$ cat src/rtl/ob_cmd_deser.sv
// ob_cmd_deser: frames opcode-delimited byte commands from the host link and
// pushes each one as a single packed word into the order-book ingress queue.
// Illegal opcodes are counted and flagged; NOPs are consumed silently.
module ob_cmd_deser #(
    parameter int CMD_BYTES = 13,
    parameter int CNT_W     = 16,
    parameter int ERR_W     = 8
) (
    input  logic                   clk,
    input  logic                   rst,
    input  logic                   in_vld,
    input  logic [7:0]             in_dat,
    output logic                   in_rdy,
    input  logic                   cmd_full_r,
    output logic                   cmd_vld_r,
    output logic [8*CMD_BYTES-1:0] cmd_r,
    output logic                   err_illegal_r,
    output logic [CNT_W-1:0]       cmd_cnt_r,
    output logic [ERR_W-1:0]       err_cnt_r
);

    localparam int BUF_W = 8 * CMD_BYTES;
    localparam int IDX_W = $clog2(CMD_BYTES);

    localparam logic [7:0] OP_NOP    = 8'h00;
    localparam logic [7:0] OP_BUY    = 8'h01;
    localparam logic [7:0] OP_SELL   = 8'h02;
    localparam logic [7:0] OP_CANCEL = 8'h03;

    // Bytes still to collect after the opcode, per frame type.
    localparam logic [IDX_W-1:0] REM_CANCEL = IDX_W'(4);
    localparam logic [IDX_W-1:0] REM_TRADE  = IDX_W'(CMD_BYTES - 1);
    // Byte slot just below the opcode in the assembly buffer.
    localparam logic [IDX_W-1:0] IDX_FIRST  = IDX_W'(CMD_BYTES - 2);

    typedef enum logic [1:0] {
        S_IDLE    = 2'd0,
        S_COLLECT = 2'd1,
        S_HOLD    = 2'd2
    } state_t;

    state_t             r_state;
    state_t             w_next_state;
    logic [BUF_W-1:0]   r_buf;
    logic [IDX_W-1:0]   r_rem;
    logic [IDX_W-1:0]   r_idx;

    logic               w_xfer;
    logic               w_is_frame;
    logic               w_is_nop;
    logic               w_illegal;
    logic               w_start;
    logic               w_push;
    logic [IDX_W-1:0]   w_start_rem;

    // HOLD is the only state that refuses bytes; the assembled word waits there.
    assign in_rdy = (r_state != S_HOLD);
    assign w_xfer = in_vld && in_rdy;

    // Opcode decode; only acted on when gated by a transfer so an undriven
    // in_dat while in_vld=0 never reaches state.
    assign w_is_nop    = (in_dat == OP_NOP);
    assign w_is_frame  = (in_dat == OP_BUY) || (in_dat == OP_SELL) || (in_dat == OP_CANCEL);
    assign w_start_rem = (in_dat == OP_CANCEL) ? REM_CANCEL : REM_TRADE;

    assign w_start   = w_xfer && (r_state == S_IDLE) && w_is_frame;
    assign w_illegal = w_xfer && (r_state == S_IDLE) && !w_is_frame && !w_is_nop;
    assign w_push    = (r_state == S_HOLD) && !cmd_full_r;

    // State register.
    always_ff @(posedge clk or negedge rst) begin
        if (!rst) begin
            r_state <= S_IDLE;
        end else begin
            r_state <= w_next_state;
        end
    end

    // Next-state logic: frame start, last byte collected, and downstream space.
    always_comb begin
        w_next_state = r_state;
        case (r_state)
            S_IDLE: begin
                if (w_start) begin
                    w_next_state = S_COLLECT;
                end
            end
            S_COLLECT: begin
                if (w_xfer && (r_rem == IDX_W'(1))) begin
                    w_next_state = S_HOLD;
                end
            end
            S_HOLD: begin
                if (!cmd_full_r) begin
                    w_next_state = S_IDLE;
                end
            end
            default: w_next_state = S_IDLE;
        endcase
    end

    // Assembly buffer: opcode lands in the MS byte with the rest cleared, so a
    // short CANCEL leaves qty/price zero; later bytes fill downward.
    always_ff @(posedge clk or negedge rst) begin
        if (!rst) begin
            r_buf <= '0;
            r_rem <= '0;
            r_idx <= '0;
        end else if (w_start) begin
            r_buf <= {in_dat, {(BUF_W-8){1'b0}}};
            r_rem <= w_start_rem;
            r_idx <= IDX_FIRST;
        end else if ((r_state == S_COLLECT) && w_xfer) begin
            r_buf[int'(r_idx)*8 +: 8] <= in_dat;
            r_rem <= r_rem - IDX_W'(1);
            r_idx <= r_idx - IDX_W'(1);
        end
    end

    // Push strobe, command word and wrapping command counter.
    always_ff @(posedge clk or negedge rst) begin
        if (!rst) begin
            cmd_vld_r <= 1'b0;
            cmd_r     <= '0;
            cmd_cnt_r <= '0;
        end else begin
            cmd_vld_r <= w_push;
            if (w_push) begin
                cmd_r     <= r_buf;
                cmd_cnt_r <= cmd_cnt_r + CNT_W'(1);
            end
        end
    end

    // Illegal-opcode pulse and saturating error counter.
    always_ff @(posedge clk or negedge rst) begin
        if (!rst) begin
            err_illegal_r <= 1'b0;
            err_cnt_r     <= '0;
        end else begin
            err_illegal_r <= w_illegal;
            if (w_illegal && (err_cnt_r != {ERR_W{1'b1}})) begin
                err_cnt_r <= err_cnt_r + ERR_W'(1);
            end
        end
    end

endmodule

$ cat config.mk
export PLATFORM = asap7
export DESIGN_NAME = ob_cmd_deser
export DESIGN_NICKNAME = d
export VERILOG_FILES = /design/src/rtl/ob_cmd_deser.sv
export SDC_FILE = /design/constraint.sdc
export NUM_CORES = 1
export LEC_CHECK = 0
export BUFFER_PORTS_ARGS = -buffer_cell BUFx2_ASAP7_75t_R
export CAP_MARGIN = 20
export CORE_MARGIN = 1
export CORE_UTILIZATION = 53
export CORNER = TC
export CTS_CLUSTER_SIZE = 14
export DETAILED_ROUTE_END_ITERATION = 6
export PLACE_DENSITY = 0.86
export SYNTH_ARGS = -nofsm -noshare
export SYNTH_HDL_FRONTEND = slang
export SYNTH_SLANG_ARGS = --single-unit
$ cat constraint.sdc
# times in ps, capacitances in fF
create_clock -name clk -period 238 [get_ports clk]
set_input_delay 47.6 -clock clk [delete_from_list [all_inputs] [get_ports clk]]
set_output_delay 47.6 -clock clk [all_outputs]
set_load 1 [all_outputs]
==> summary by stage, run 1 <==
Timing
The least setup slack across all paths after layout is -50.2 ps. The final critical path takes up 121% of the cycle. The final number of hold-violating endpoints is 0. The normalized max-slew margin is 54.5%. Setup repair after global routing could not meet its margin everywhere. The setup skew after layout is 7.88 ps.

Setup violations remaining at the end of the flow were counted as 362. The transition time at the pin with the least slew margin is 145 ps. The final count of pins violating max slew came to 0. The clock period minus worst slack is 288 ps. Static timing analysis puts the maximum clock frequency at 3470 MHz.

Setup path
The slowest stage of the critical path is the DFFASRHQNx1_ASAP7_75t_R cell. The number of buffers and inverters on the critical path is 5. STA classifies the critical path endpoint as a register. The startpoint of the lowest-slack register-to-register path is r_state[1]$_DFFE_PN0P_. The required time of the critical path is 317 ps.

The worst setup path is launched from a register. The signal on the critical path passes through INVx2 -> BUFx3 -> BUFx6f -> BUFx6f -> OR5x1 -> BUFx6f -> NAND2x1 -> OA211x2. The critical path is of the reg -> reg type. The signal arrival time at the worst endpoint is 367 ps. The cell family contributing the most delay on the critical path is buffers and inverters. The start point of the critical path is r_state[1]$_DFFE_PN0P_. The top fanout value on the critical path is 8.

The cell occurring most often along the worst timing path is BUFx6f_ASAP7_75t_R. In this design, the stage delay of the slowest critical-path cell is 67 ps.

Route
The first TritonRoute pass finished after 4 iterations. The detailed router finished its first iteration with 411 violations. The remaining antenna violation count after routing is 0. The count of unresolved DRC violations after routing is 0. The post-detailed-routing wire length is 4.09 mm. The number of vias per cell after detailed routing is 7.10. The per-cell routed wire length is 2.30 µm. The detailed-route via count is 12.6k.

Clock tree
After clock tree synthesis, the clock-pin slew on the worst setup and hold paths is 17 ps. The clock tree from TritonCTS is built. Counting along the longest clock path gives a buffer depth of 3. The clock network latency to the later pin of the worst-skew pair is 101 ps.

CTS placed an instance of BUFx4_ASAP7_75t_R at the clock tree root. The total number of H-tree levels is 1. The clock drives 244 sinks. The number of clock buffers added by TritonCTS is 28.

Cells and area
The repair_antennas step left the layout with diodes totalling 0. The library cells used most frequently in the layout, excluding fill and tap cells, are 244 x DFFASRHQNx1_ASAP7_75t_R, 244 x TIEHIx1_ASAP7_75t_R, 188 x INVx1_ASAP7_75t_R. At the end of the flow, the number of nets in the layout was 1641. For this run, the number of standard cells in the final layout without fillers is 1775. The total area of sequential cells is 92.5 µm². Compared with the post-synthesis result, the final layout area differs by 34.0%. The layout filler cell count is 1198. The share of layout cells above drive strength 1 is 41.0%.

Summing all multi-input logic gate instances after layout gives 57.9 µm².

Yosys
The mapped netlist covers 164 µm². In the post-synthesis netlist, the biggest area contributors are DFFASRHQNx1_ASAP7_75t_R 56%, OA21x2_ASAP7_75t_R 7.3%, NAND2x1_ASAP7_75t_R 7.3%, INVx1_ASAP7_75t_R 5.6%, OA211x2_ASAP7_75t_R 4.4%. In this run the biggest area consumer among cell types represents 56.4% of the synthesized area.

In this run the mean area of a mapped cell was 0.154 µm². The number of different library cells in the post-synthesis netlist is 33. The sequential element share of the synthesized area is 56.4%.

The number of warnings reported in the yosys synthesis log is 1. After technology mapping, the gate count stands at 1065. The cell taking the most area after synthesis is DFFASRHQNx1_ASAP7_75t_R.

The number of storage elements in the synthesis netlist is 244.

Floorplan
The area of the die is 384 µm². The starting utilization of the core area is 54.1%. The vertical die dimension is 19.6 µm. The region available for standard cell placement spans 303 µm².

The die is 19.6 µm wide. The floorplan has 64 rows. 143 I/O pins were placed.

Min path
The path class of the tightest hold or removal check is in -> reg. The worst min-delay path startpoint is cmd_full_r.

Run status
The run finished, with violations left. The checks that failed: negative setup slack.

Global routing
The final global-route overflow total is 0. The number of global-route vias before repair is 11.1k. Entering global routing, the biggest net connects 58 pins. The combined global-route utilization of all metal layers is 11.9%.

The global-route wire length before repair is 5.96 mm.

Pwr
The worst vdd rail ir drop is 0.00732 V. The total power per unit cell area is 25000 mW/mm². The static leakage power is 179 nW.

Placed design
The number of port buffers is 142. The half-perimeter wire length after placement is 2.44 mm. Once placement completed, the tool counted placed cells totaling 1613. The final RePlAce weighted congestion is 0.566. Timing analysis after detailed placement gives a worst setup slack of -31.3 ps.

Flow run
The tool flagged a number of max-cap violations equal to 0.
[synth_stat cells (all sizes together)]
library cell and number:
XOR2 1, AND5 7, DFFASRHQN 244, NOR2 9
INV 214, AO32 23, OA21 117, OAI22 19
AOI22 2, NAND2 136, XNOR2 22, AND4 7
AO21 23, OA211 62, OR5 15, OR4 28
AOI21 4, OR2 8, OR3 24, TIEHI 1
NAND3 2, AND3 8, BUF 70, OAI21 9
AND2 10
[what timing repair did]
| action | CTS | global route |
|---|---|---|
| hold buffers | 7 | 3 |
| endpoints found under the setup margin | 370 | 374 |
| cloned | 17 | 7 |
| pin swaps | 24 | 19 |
| setup buffers | 54 | 29 |
| hold endpoints to repair | 61 | 5 |
[power breakdown]
part | internal [mW] | leakage, nW | switching [mW]
combinational | 1.21 | 126 | 0.964
sequential | 2.02 | 43.3 | 0.350
clock | 0.537 | 9.16 | 0.418
total | 3.76 | 179 | 1.73
[cells by family after synthesis]
logic type             synth area share, %
other                               0.0267
AO/OA/AOI/OAI                         17.3
flip-flops                            56.4
XOR/XNOR                              2.31
buffers and inverters                 9.39
AND/OR/NAND/NOR                       14.5
[path summary, 6_finish.rpt]
kind	end	slack, ps	cells past startpoint
min reg2reg	r_buf[28]$_DFFE_PN0P_	60	1
max reg2reg	r_buf[54]$_DFFE_PN0P_	-50	8
min	r_state[1]$_DFFE_PN0P_	7	5
max	r_buf[54]$_DFFE_PN0P_	-50	8
min in group asynchronous	r_buf[89]$_DFFE_PN0P_	18	5
max in group asynchronous	cmd_r[61]$_DFFE_PN0P_	155	5
[routing by layer]
layer	vias to the layer above	share of wire (%)	global-route usage (%)	wire length [µm]
M7	-	0	0	0
M6	0	0	0	0
M5	0	3.6	2.46	148
M4	172	16	3.58	636
M3	1257	53	25.9	2160
M2	6819	28	26.3	1140
M1	4355	-	-	-
[sequential cells by signal (all words and copies together) (netlist names)]
signal / count
cmd_cnt_r: 16
cmd_vld_r: 1
r_buf: 104
cmd_r: 104
err_cnt_r: 8
r_state: 2
r_idx: 4
r_rem: 4
err_illegal_r: 1
[per-stage QoR]
stage / area (µm²) / util (%) / TNS (ps) / hold WS, ps / total power [mW]
after CTS: 214 / 70.7 / -7205 / 0.400 / 5.37
after global routing: 220 / 72.5 / -12269 / 1.76 / 5.65
final: 220 / 72.5 / -10149 / 6.99 / 5.49
after global placement: 196 / 64.5 / -3736 / 59.5 / 4.27
after floorplan: 180 / - / -2224 / 26.4 / 3.68
after detailed placement: 196 / 64.5 / -4418 / 59.0 / 4.31
[tightest hold or removal path: cells and delay by family]
kind,cells,cell delay (ps)
buffers and inverters,4,65
AOI/OAI and AO/OA,1,10
[area by class of cell]
type,count,share of cell area [%]
Timing Repair Buffer,358,17.1
Timing Repair inverter,3,0.239
Clock buffer,47,3.14
Tap cell,128,1.70
Sequential cell,244,42.1
Clock inverter,1,0.0398
Multi-Input combinational cell,536,26.3
Inverter,214,4.52
Tie cell,244,4.86
Power figures use the tool's default switching activity.
==> inputs of run 2 (changes only) <==
- MAX_ROUTING_LAYER: default -> M5
==> run 2 against run 1 <==
The run still ends with negative setup slack unresolved. Global-route usage is 4.0 points higher. Clock skew is 0.39 ps higher. Worst setup slack better by 6.9 ps. Die area stayed put. Via count is 2.8% higher. Worst hold slack better by 2.6 ps. Routed wire length is 5.5% higher. Final cell count is 3.4% higher. Sequential cell count stayed put. Design area is 4.1% higher. Critical path type unchanged. Largest power group is now combinational cells. Highest routed layer unchanged.
==> summary by stage, run 2 (synthesis results as in run 1) <==
Setup path
The depth of the worst register-to-register path is 9 (+1). In this run the critical register-to-register path is launched from r_state[1]$_DFFE_PN0P_. The cell occurring most often along the worst timing path is BUFx12f_ASAP7_75t_R. The start point of the critical path is r_state[1]$_DFFE_PN0P_. Walking the worst path, the cells encountered are BUFx3 -> BUFx6f -> OR3x2 -> BUFx12f -> BUFx12f -> INVx8 -> BUFx12f -> NAND2x1 -> OA21x2. The critical path is of the reg -> reg type.

The category of the worst setup path launch point is a register. The critical path capture point type is a register. The number of logic stages on the critical path including buffering was 9 (+1).

The cell family contributing the most delay on the critical path is buffers and inverters. The largest stage delay on the critical path is 65 ps (-2 ps). The number of buffers and inverters on the critical path is 6 (+1). The signal arrival time at the worst endpoint is 373 ps (+6 ps).

The cell at the slowest stage of the critical path is DFFASRHQNx1_ASAP7_75t_R. The top fanout value on the critical path is 7 (-1). The minimum setup slack among reg-to-reg paths was -43 ps (+7 ps). The required time of the critical path was 330 ps (+13 ps).

Placed design
The half-perimeter wire length after placement is 2.34 mm (-4.0%). The worst slack at placement is -31.4 ps (-0.0273 ps). The number of port buffers came to 142 (unchanged). The final RePlAce weighted congestion is 0.621 (+9.7%).

The number of instances in the placed design was 1610 (-0.19%).

Timing
The final setup violation count came to 364 (+0.55%). The transition time at the pin with the least slew margin is 196 ps (+50.6 ps). The clock period minus worst slack is 281 ps (-6.92 ps). The least setup slack across all paths after layout is -43.2 ps (+6.92 ps). The setup skew after layout was 8.27 ps (+0.393 ps).

The normalized max-slew margin came to 38.7% (-16 points). The achievable frequency is 3560 MHz (+2.5%). The worst-case hold slack is 9.56 ps (+2.58 ps). The final count of pins violating max slew is 0 (unchanged). The final number of hold-violating endpoints is 0 (unchanged). The portion of the clock cycle consumed by the worst path in the final layout is 118% (-2.9 points).

Setup repair after global routing could not meet its margin everywhere.

Floorplan
The horizontal die dimension came to 19.6 µm (unchanged). The core box area is 303 µm² (unchanged). The vertical die dimension is 19.6 µm (unchanged). The row count is 64 (unchanged).

The starting utilization of the core area was 54.1% (unchanged). The I/O pin count is 143 (unchanged). The area of the die is 384 µm² (unchanged).

Min path
The cell depth of the worst hold path is 3 (-2). The worst min-delay path startpoint is in_dat[2]. The path class of the tightest hold or removal check is in -> reg.

Clock tree
The clock-pin slew on the worst setup and hold paths was 17 ps (about the same). The total CTS buffers is 28 (unchanged). The total number of H-tree levels is 1 (unchanged). The clock tree from TritonCTS is built. The buffer levels on the longest clock path came to 3 (unchanged). The cell chosen for the clock root is BUFx4_ASAP7_75t_R.

The clock network latency to the later pin of the worst-skew pair was 103 ps (+2 ps). The number of clock sinks is 244 (unchanged).

Pwr
The total power per unit cell area was 26000 mW/mm² (+3.9%). The combinational cell fraction of total power is 42.4% (+2.9 points). The overall power after layout was 5.94 mW (+8.1%).

The static leakage power is 193 nW (+8.0%). The proportion of power drawn by the clock network is 17.5% (about the same). The internal power consumption came to 4.10 mW (+9.1%). The switching component of the power was 1.84 mW (+6.1%).

The sequential cell fraction of total power is 40.2% (-2.9 points). The switching fraction of total power was 31.0% (-0.60 points). The worst vdd rail ir drop came to 0.00735 V (+0.46%).

Cells and area
From synthesis to final layout, the design area changed by 39.5%. The layout filler cell count is 1115 (-6.9%). In the layout the commonest cells are 307 x BUFx3_ASAP7_75t_R, 244 x DFFASRHQNx1_ASAP7_75t_R, 244 x TIEHIx1_ASAP7_75t_R. The utilization after layout is 75.4% (+3.0 points). The final net count is 1699 (+3.5%).

The most common library cell in the layout ignoring fill and taps is BUFx3_ASAP7_75t_R. The antenna diode count came to 0 (unchanged). The share of layout cells above drive strength 1 is 44.4% (+3.4 points). The number of standard cells in the layout, taps in and fillers out was 1835 (+3.4%). The largest registers in the layout are cmd_r: 104 flops, r_buf: 104 flops, cmd_cnt_r: 16 flops.

Global routing
The number of global-route vias before repair was 11.3k (+1.5%). The maximum number of pins on one net before global-route repair was 47 (-19%). The final global-route overflow total is 0 (unchanged). The combined global-route utilization of all metal layers is 15.9% (+4.0 points). The global-route wire length before repair is 6.06 mm (+1.7%).

Route
The per-cell routed wire length came to 2.35 µm (+2.1%). The length of the first detailed-routing pass in iterations was 4 (unchanged). The remaining antenna violation count after routing is 0 (unchanged). The detailed-route via count came to 13.0k (+2.8%).

The number of vias per cell after detailed routing came to 7.06 (-0.53%). The number of DRC violations after detailed-routing iteration 0 is 370 (-10%). The post-detailed-routing wire length came to 4.32 mm (+5.5%). The count of unresolved DRC violations after routing is 0 (unchanged).

Run status
The checks that failed: negative setup slack. The flow ran to the end, but the final reports show violations.

Flow run
The number of max-cap violations is 0 (unchanged).
-- run 2: cell types whose count changed in the layout (fill, tap and decap cells not counted), moves of 2 or more --
cell / change
BUFx12f_ASAP7_75t_R: +3
INVx2_ASAP7_75t_R: +2
BUFx4f_ASAP7_75t_R: -4
NAND2x1_ASAP7_75t_R: -22
BUFx3_ASAP7_75t_R: +147
OR4x2_ASAP7_75t_R: +2
BUFx8_ASAP7_75t_R: +3
NAND2x2_ASAP7_75t_R: +22
BUFx6f_ASAP7_75t_R: +3
BUFx2_ASAP7_75t_R: -98
BUFx10_ASAP7_75t_R: +2
-- run 2: final timing paths --
kind | to
min in group asynchronous | cmd_r[97]$_DFFE_PN0P_
max reg2reg | cmd_r[74]$_DFFE_PN0P_
max | cmd_r[74]$_DFFE_PN0P_
max in group asynchronous | cmd_r[101]$_DFFE_PN0P_
min | r_buf[98]$_DFFE_PN0P_
min reg2reg | r_buf[9]$_DFFE_PN0P_
-- run 2: cell type report --
type	instances	area, µm²	area share, %
well taps	128	3.73	1.63
tie cells	244	10.7	4.67
flip-flops and latches	244	92.5	40.4
clock buffers	48	7.65	3.35
repair buffers	412	43.8	19.2
multi-input cells	539	59.5	26.0
clock inverters	2	0.146	0.0637
inverters	214	9.96	4.35
repair inverters	4	0.744	0.325
-- run 2: worst register-to-register path, delay by kind of cell, from the launching register on --
kind | cells | stage delay (ps)
compound gates | 1 | 17
flops | 1 | 65
buf+inv | 6 | 140
simple gates | 2 | 50
-- run 2: repair_timing --
| action | CTS | global route |
|---|---|---|
| setup buffers | 55 | 80 |
| gates resized for setup | 151 | 178 |
| hold endpoints to repair | 77 | 2 |
| hold buffers | 9 | 1 |
| pin swaps | 52 | 36 |
| gates cloned | 28 | 7 |
| endpoints found under the setup margin | 367 | 373 |
-- run 2: layer usage --
metal | wire [µm] | global-route usage (%)
M6 | 0 | -
M4 | 663 | 3.85
M3 | 2260 | 26.3
M5 | 187 | 2.84
M2 | 1200 | 26.7
M7 | 0 | -
-- run 2: stage by stage --
step                cell area [µm²]  setup TNS (ps)
floorplan                       180           -2224
global placement                195           -3734
detailed placement              195           -4407
CTS                             217           -7086
global route                    229          -11102
finish                          229           -8764
-- run 2: power groups by stage --
| stage | registers [mW] | clock network [mW] | logic (mW) |
|---|---|---|---|
| 2_1_floorplan | 2.34 | 0 | 1.34 |
| 3_3_place_gp | 2.37 | 0 | 1.89 |
| 3_5_place_dp | 2.38 | 0 | 1.92 |
| 4_1_cts | 2.35 | 1.03 | 2.08 |
| 5_1_grt | 2.41 | 1.07 | 2.61 |
| 6_report | 2.39 | 1.04 | 2.52 |
==> inputs of run 3 (changes only) <==
- CORE_UTILIZATION: 53 -> 59
- PLACE_DENSITY: 0.86 -> 0.9
- clock period: 238 -> 275 ps (I/O delays scaled with it)
==> run 3 against run 2 <==
The flow still finishes with violations (negative setup slack). Design area fell by 11%. Highest routed layer unchanged. Critical path depth fell by 5. Sequential cell count did not move. Total power fell by 22%. Critical path type is now reg -> out. Non-clock buffer count fell by 152.
==> summary by stage, run 3 (synthesis results as in run 1) <==
Run status
The run finished, with violations left. The checks that failed: negative setup slack.

Route
The number of vias per cell after detailed routing is 7.10 (+0.49%). The detailed-route via count was 11.9k (-8.4%). The number of DRC violations after detailed-routing iteration 0 came to 374 (+1.1%). The remaining antenna violation count after routing is 0 (unchanged). The post-detailed-routing wire length was 3.63 mm (-16%).

The per-cell routed wire length was 2.17 µm (-7.7%). The count of unresolved DRC violations after routing is 0 (unchanged). The length of the first detailed-routing pass in iterations is 4 (unchanged).

Cells and area
The largest registers in the layout are cmd_r: 104 flops, r_buf: 104 flops, cmd_cnt_r: 16 flops. The area occupied by multi-input gates is 56.7 µm² (-4.7%). The share of layout cells above drive strength 1 is 35.8% (-8.6 points). The layout filler cell count is 1127 (+1.1%). The layout-stage area growth over the synthesis result is 24.5%. The number of standard cells in the layout, taps in and fillers out came to 1673 (-8.8%).

In the layout the commonest cells are 244 x DFFASRHQNx1_ASAP7_75t_R, 244 x TIEHIx1_ASAP7_75t_R, 199 x INVx1_ASAP7_75t_R. The antenna diode count is 0 (unchanged). The total area of sequential cells was 92.5 µm² (unchanged). The final net count came to 1542 (-9.2%). The cell area after layout is 204 µm² (-11%).

Global routing
The final global-route overflow total is 0 (unchanged). The combined global-route utilization of all metal layers is 15.7% (-0.25 points). The global-route wire length before repair is 5.44 mm (-10%). The maximum number of pins on one net before global-route repair was 45 (-4.3%). The number of global-route vias before repair is 10.6k (-6.3%).

Floorplan
The starting utilization of the core area is 59.9% (+5.8 points). The area of the die is 349 µm² (-9.2%). The horizontal die dimension is 18.7 µm (-4.7%). The row count is 61 (-4.7%). The core box area is 274 µm² (-9.7%).

The vertical die dimension is 18.7 µm (-4.7%). The I/O pin count is 143 (unchanged).

Timing
The normalized max-slew margin came to 43.2% (+4.4 points). Setup repair after global routing could not meet its margin everywhere. The transition time at the pin with the least slew margin came to 182 ps (-14.2 ps). The portion of the clock cycle consumed by the worst path in the final layout is 104%.

The setup skew after layout is 8.84 ps (+0.569 ps). The least setup slack across all paths after layout is -9.95 ps (+33.3 ps). The final count of pins violating max slew came to 0 (unchanged). The final setup violation count was 57 (-84%).

The final number of hold-violating endpoints is 0 (unchanged). The total negative slack is -189 ps (+8575 ps). The worst-case hold slack is 5.01 ps (-4.55 ps). The achievable frequency is 3510 MHz. After layout, the minimum clock period comes to 285 ps.

Clock tree
The total CTS buffers was 28 (unchanged). The cell chosen for the clock root is BUFx4_ASAP7_75t_R. The buffer levels on the longest clock path was 3 (unchanged). The total number of H-tree levels is 1 (unchanged). The clock network latency to the later pin of the worst-skew pair is 101 ps (-2 ps).

The number of clock sinks is 244 (unchanged). The clock-pin slew on the worst setup and hold paths is 17 ps (about the same). TritonCTS built the clock tree.

Setup path
The minimum setup slack among reg-to-reg paths was -9 ps (+34 ps). The number of buffers and inverters on the critical path is 3 (-3). The top fanout value on the critical path is 4 (-3). The cell at the slowest stage of the critical path is DFFASRHQNx1_ASAP7_75t_R.

The signal arrival time at the worst endpoint is 230 ps (-143 ps). The worst flop-to-flop path endpoint is cmd_r[67]$_DFFE_PN0P_. The worst setup path is launched from a register. The cell family contributing the most delay on the critical path is flip-flops. The required time of the critical path was 220 ps (-110 ps). The signal on the critical path passes through INVx2 -> BUFx6f -> NAND2x2 -> BUFx3.

The worst setup path is captured at an output port. The critical path in this run is classified as reg -> out. The worst register-to-register path begins at r_state[0]$_DFFE_PN0P_.

The depth of the worst register-to-register path is 6 (-3). The largest stage delay on the critical path is 66 ps (about the same).

Min path
In this run the most critical hold path is launched from in_dat[4]. The cell depth of the worst hold path came to 3 (unchanged). The path category of the worst min-delay check is in -> reg. The path with the worst hold slack has its endpoint at r_buf[100]$_DFFE_PN0P_.

Placed design
The number of port buffers is 142 (unchanged). The final RePlAce weighted congestion was 0.626 (+0.76%). The number of instances in the placed design is 1576 (-2.1%). The area of placed instances is 191 µm² (-2.1%). The half-perimeter wire length after placement was 2.37 mm (+1.2%).

Pwr
The static leakage power is 144 nW (-26%). The total power per unit cell area is 22800 mW/mm² (-12%). The worst vdd rail ir drop was 0.0109 V (+48%).

Flow run
The number of max-cap violations is 0 (unchanged).
## run 3: cell types whose count changed in the layout (fill, tap and decap cells not counted), sizes merged
cell  previous run  this run
INV            220       216
OR4             31        29
BUF            460       310
## run 3: layout make-up
type,instances,area share (%)
sequential,244,45.3
multi-input combinational,537,27.8
timing repair buffer,260,11.3
tie,244,5.23
inverter,214,4.72
clock buffer,50,3.79
tap,122,1.74
clock inverter,1,0.0500
timing repair inverter,1,0.0286
## run 3: repair_timing
item / in CTS / in global routing
endpoints found under the setup margin: 67 / 166
hold endpoints to repair: 47 / 0
hold buffers: 7 / 0
cloned: 0 / 2
setup buffers: 15 / 25
pin swaps: 1 / 14
resized for setup: 18 / 29
## run 3: power breakdown
part	internal (mW)	leakage (nW)	total (mW)	switching, mW
combinational	0.936	89.8	1.72	0.779
sequential	1.75	43.3	2.04	0.298
clock	0.528	10.4	0.893	0.365
total	3.21	144	4.65	1.44
## run 3: metrics by stage
step                power (mW)  setup slack [ps]  utilization [%]
floorplan                 3.15              5.99                -
global placement          3.64            -0.317             69.7
detailed placement        3.67             -2.04             69.7
CTS                       4.58             -11.6             73.4
global route              4.79             -19.6             74.5
finish                    4.65             -9.95             74.5
## run 3: worst max-delay path by stage
stage | start | endpoint | slack [ps] | cells after the start
floorplan | r_state[1]$_DFFE_PN0P_ | cmd_r[0]$_DFFE_PN0P_ | 6 | 6
global placement | cmd_cnt_r[3]$_DFFE_PN0P_ | cmd_cnt_r[8]$_DFFE_PN0P_ | -0.3 | 4
finish | r_state[1]$_DFFE_PN0P_ | in_rdy | -10 | 4
global route | r_state[1]$_DFFE_PN0P_ | in_rdy | -20 | 4
CTS | r_state[1]$_DFFE_PN0P_ | in_rdy | -12 | 4
detailed placement | r_state[0]$_DFFE_PN0P_ | cmd_r[19]$_DFFE_PN0P_ | -2 | 6
## run 3: tightest hold or removal path, stage by stage
cell and delay, ps:
BUFx2_ASAP7_75t_R 17, BUFx6f_ASAP7_75t_R 23, AO21x1_ASAP7_75t_R 23
## run 3: per-layer routing
metal	routed length, µm	vias to the layer above	track usage (%)
M1	-	4166	-
M2	1100	6477	27.6
M3	1880	1097	25.2
M5	109	0	2.50
M4	541	134	3.61
M7	0	-	-
M6	0	0	-
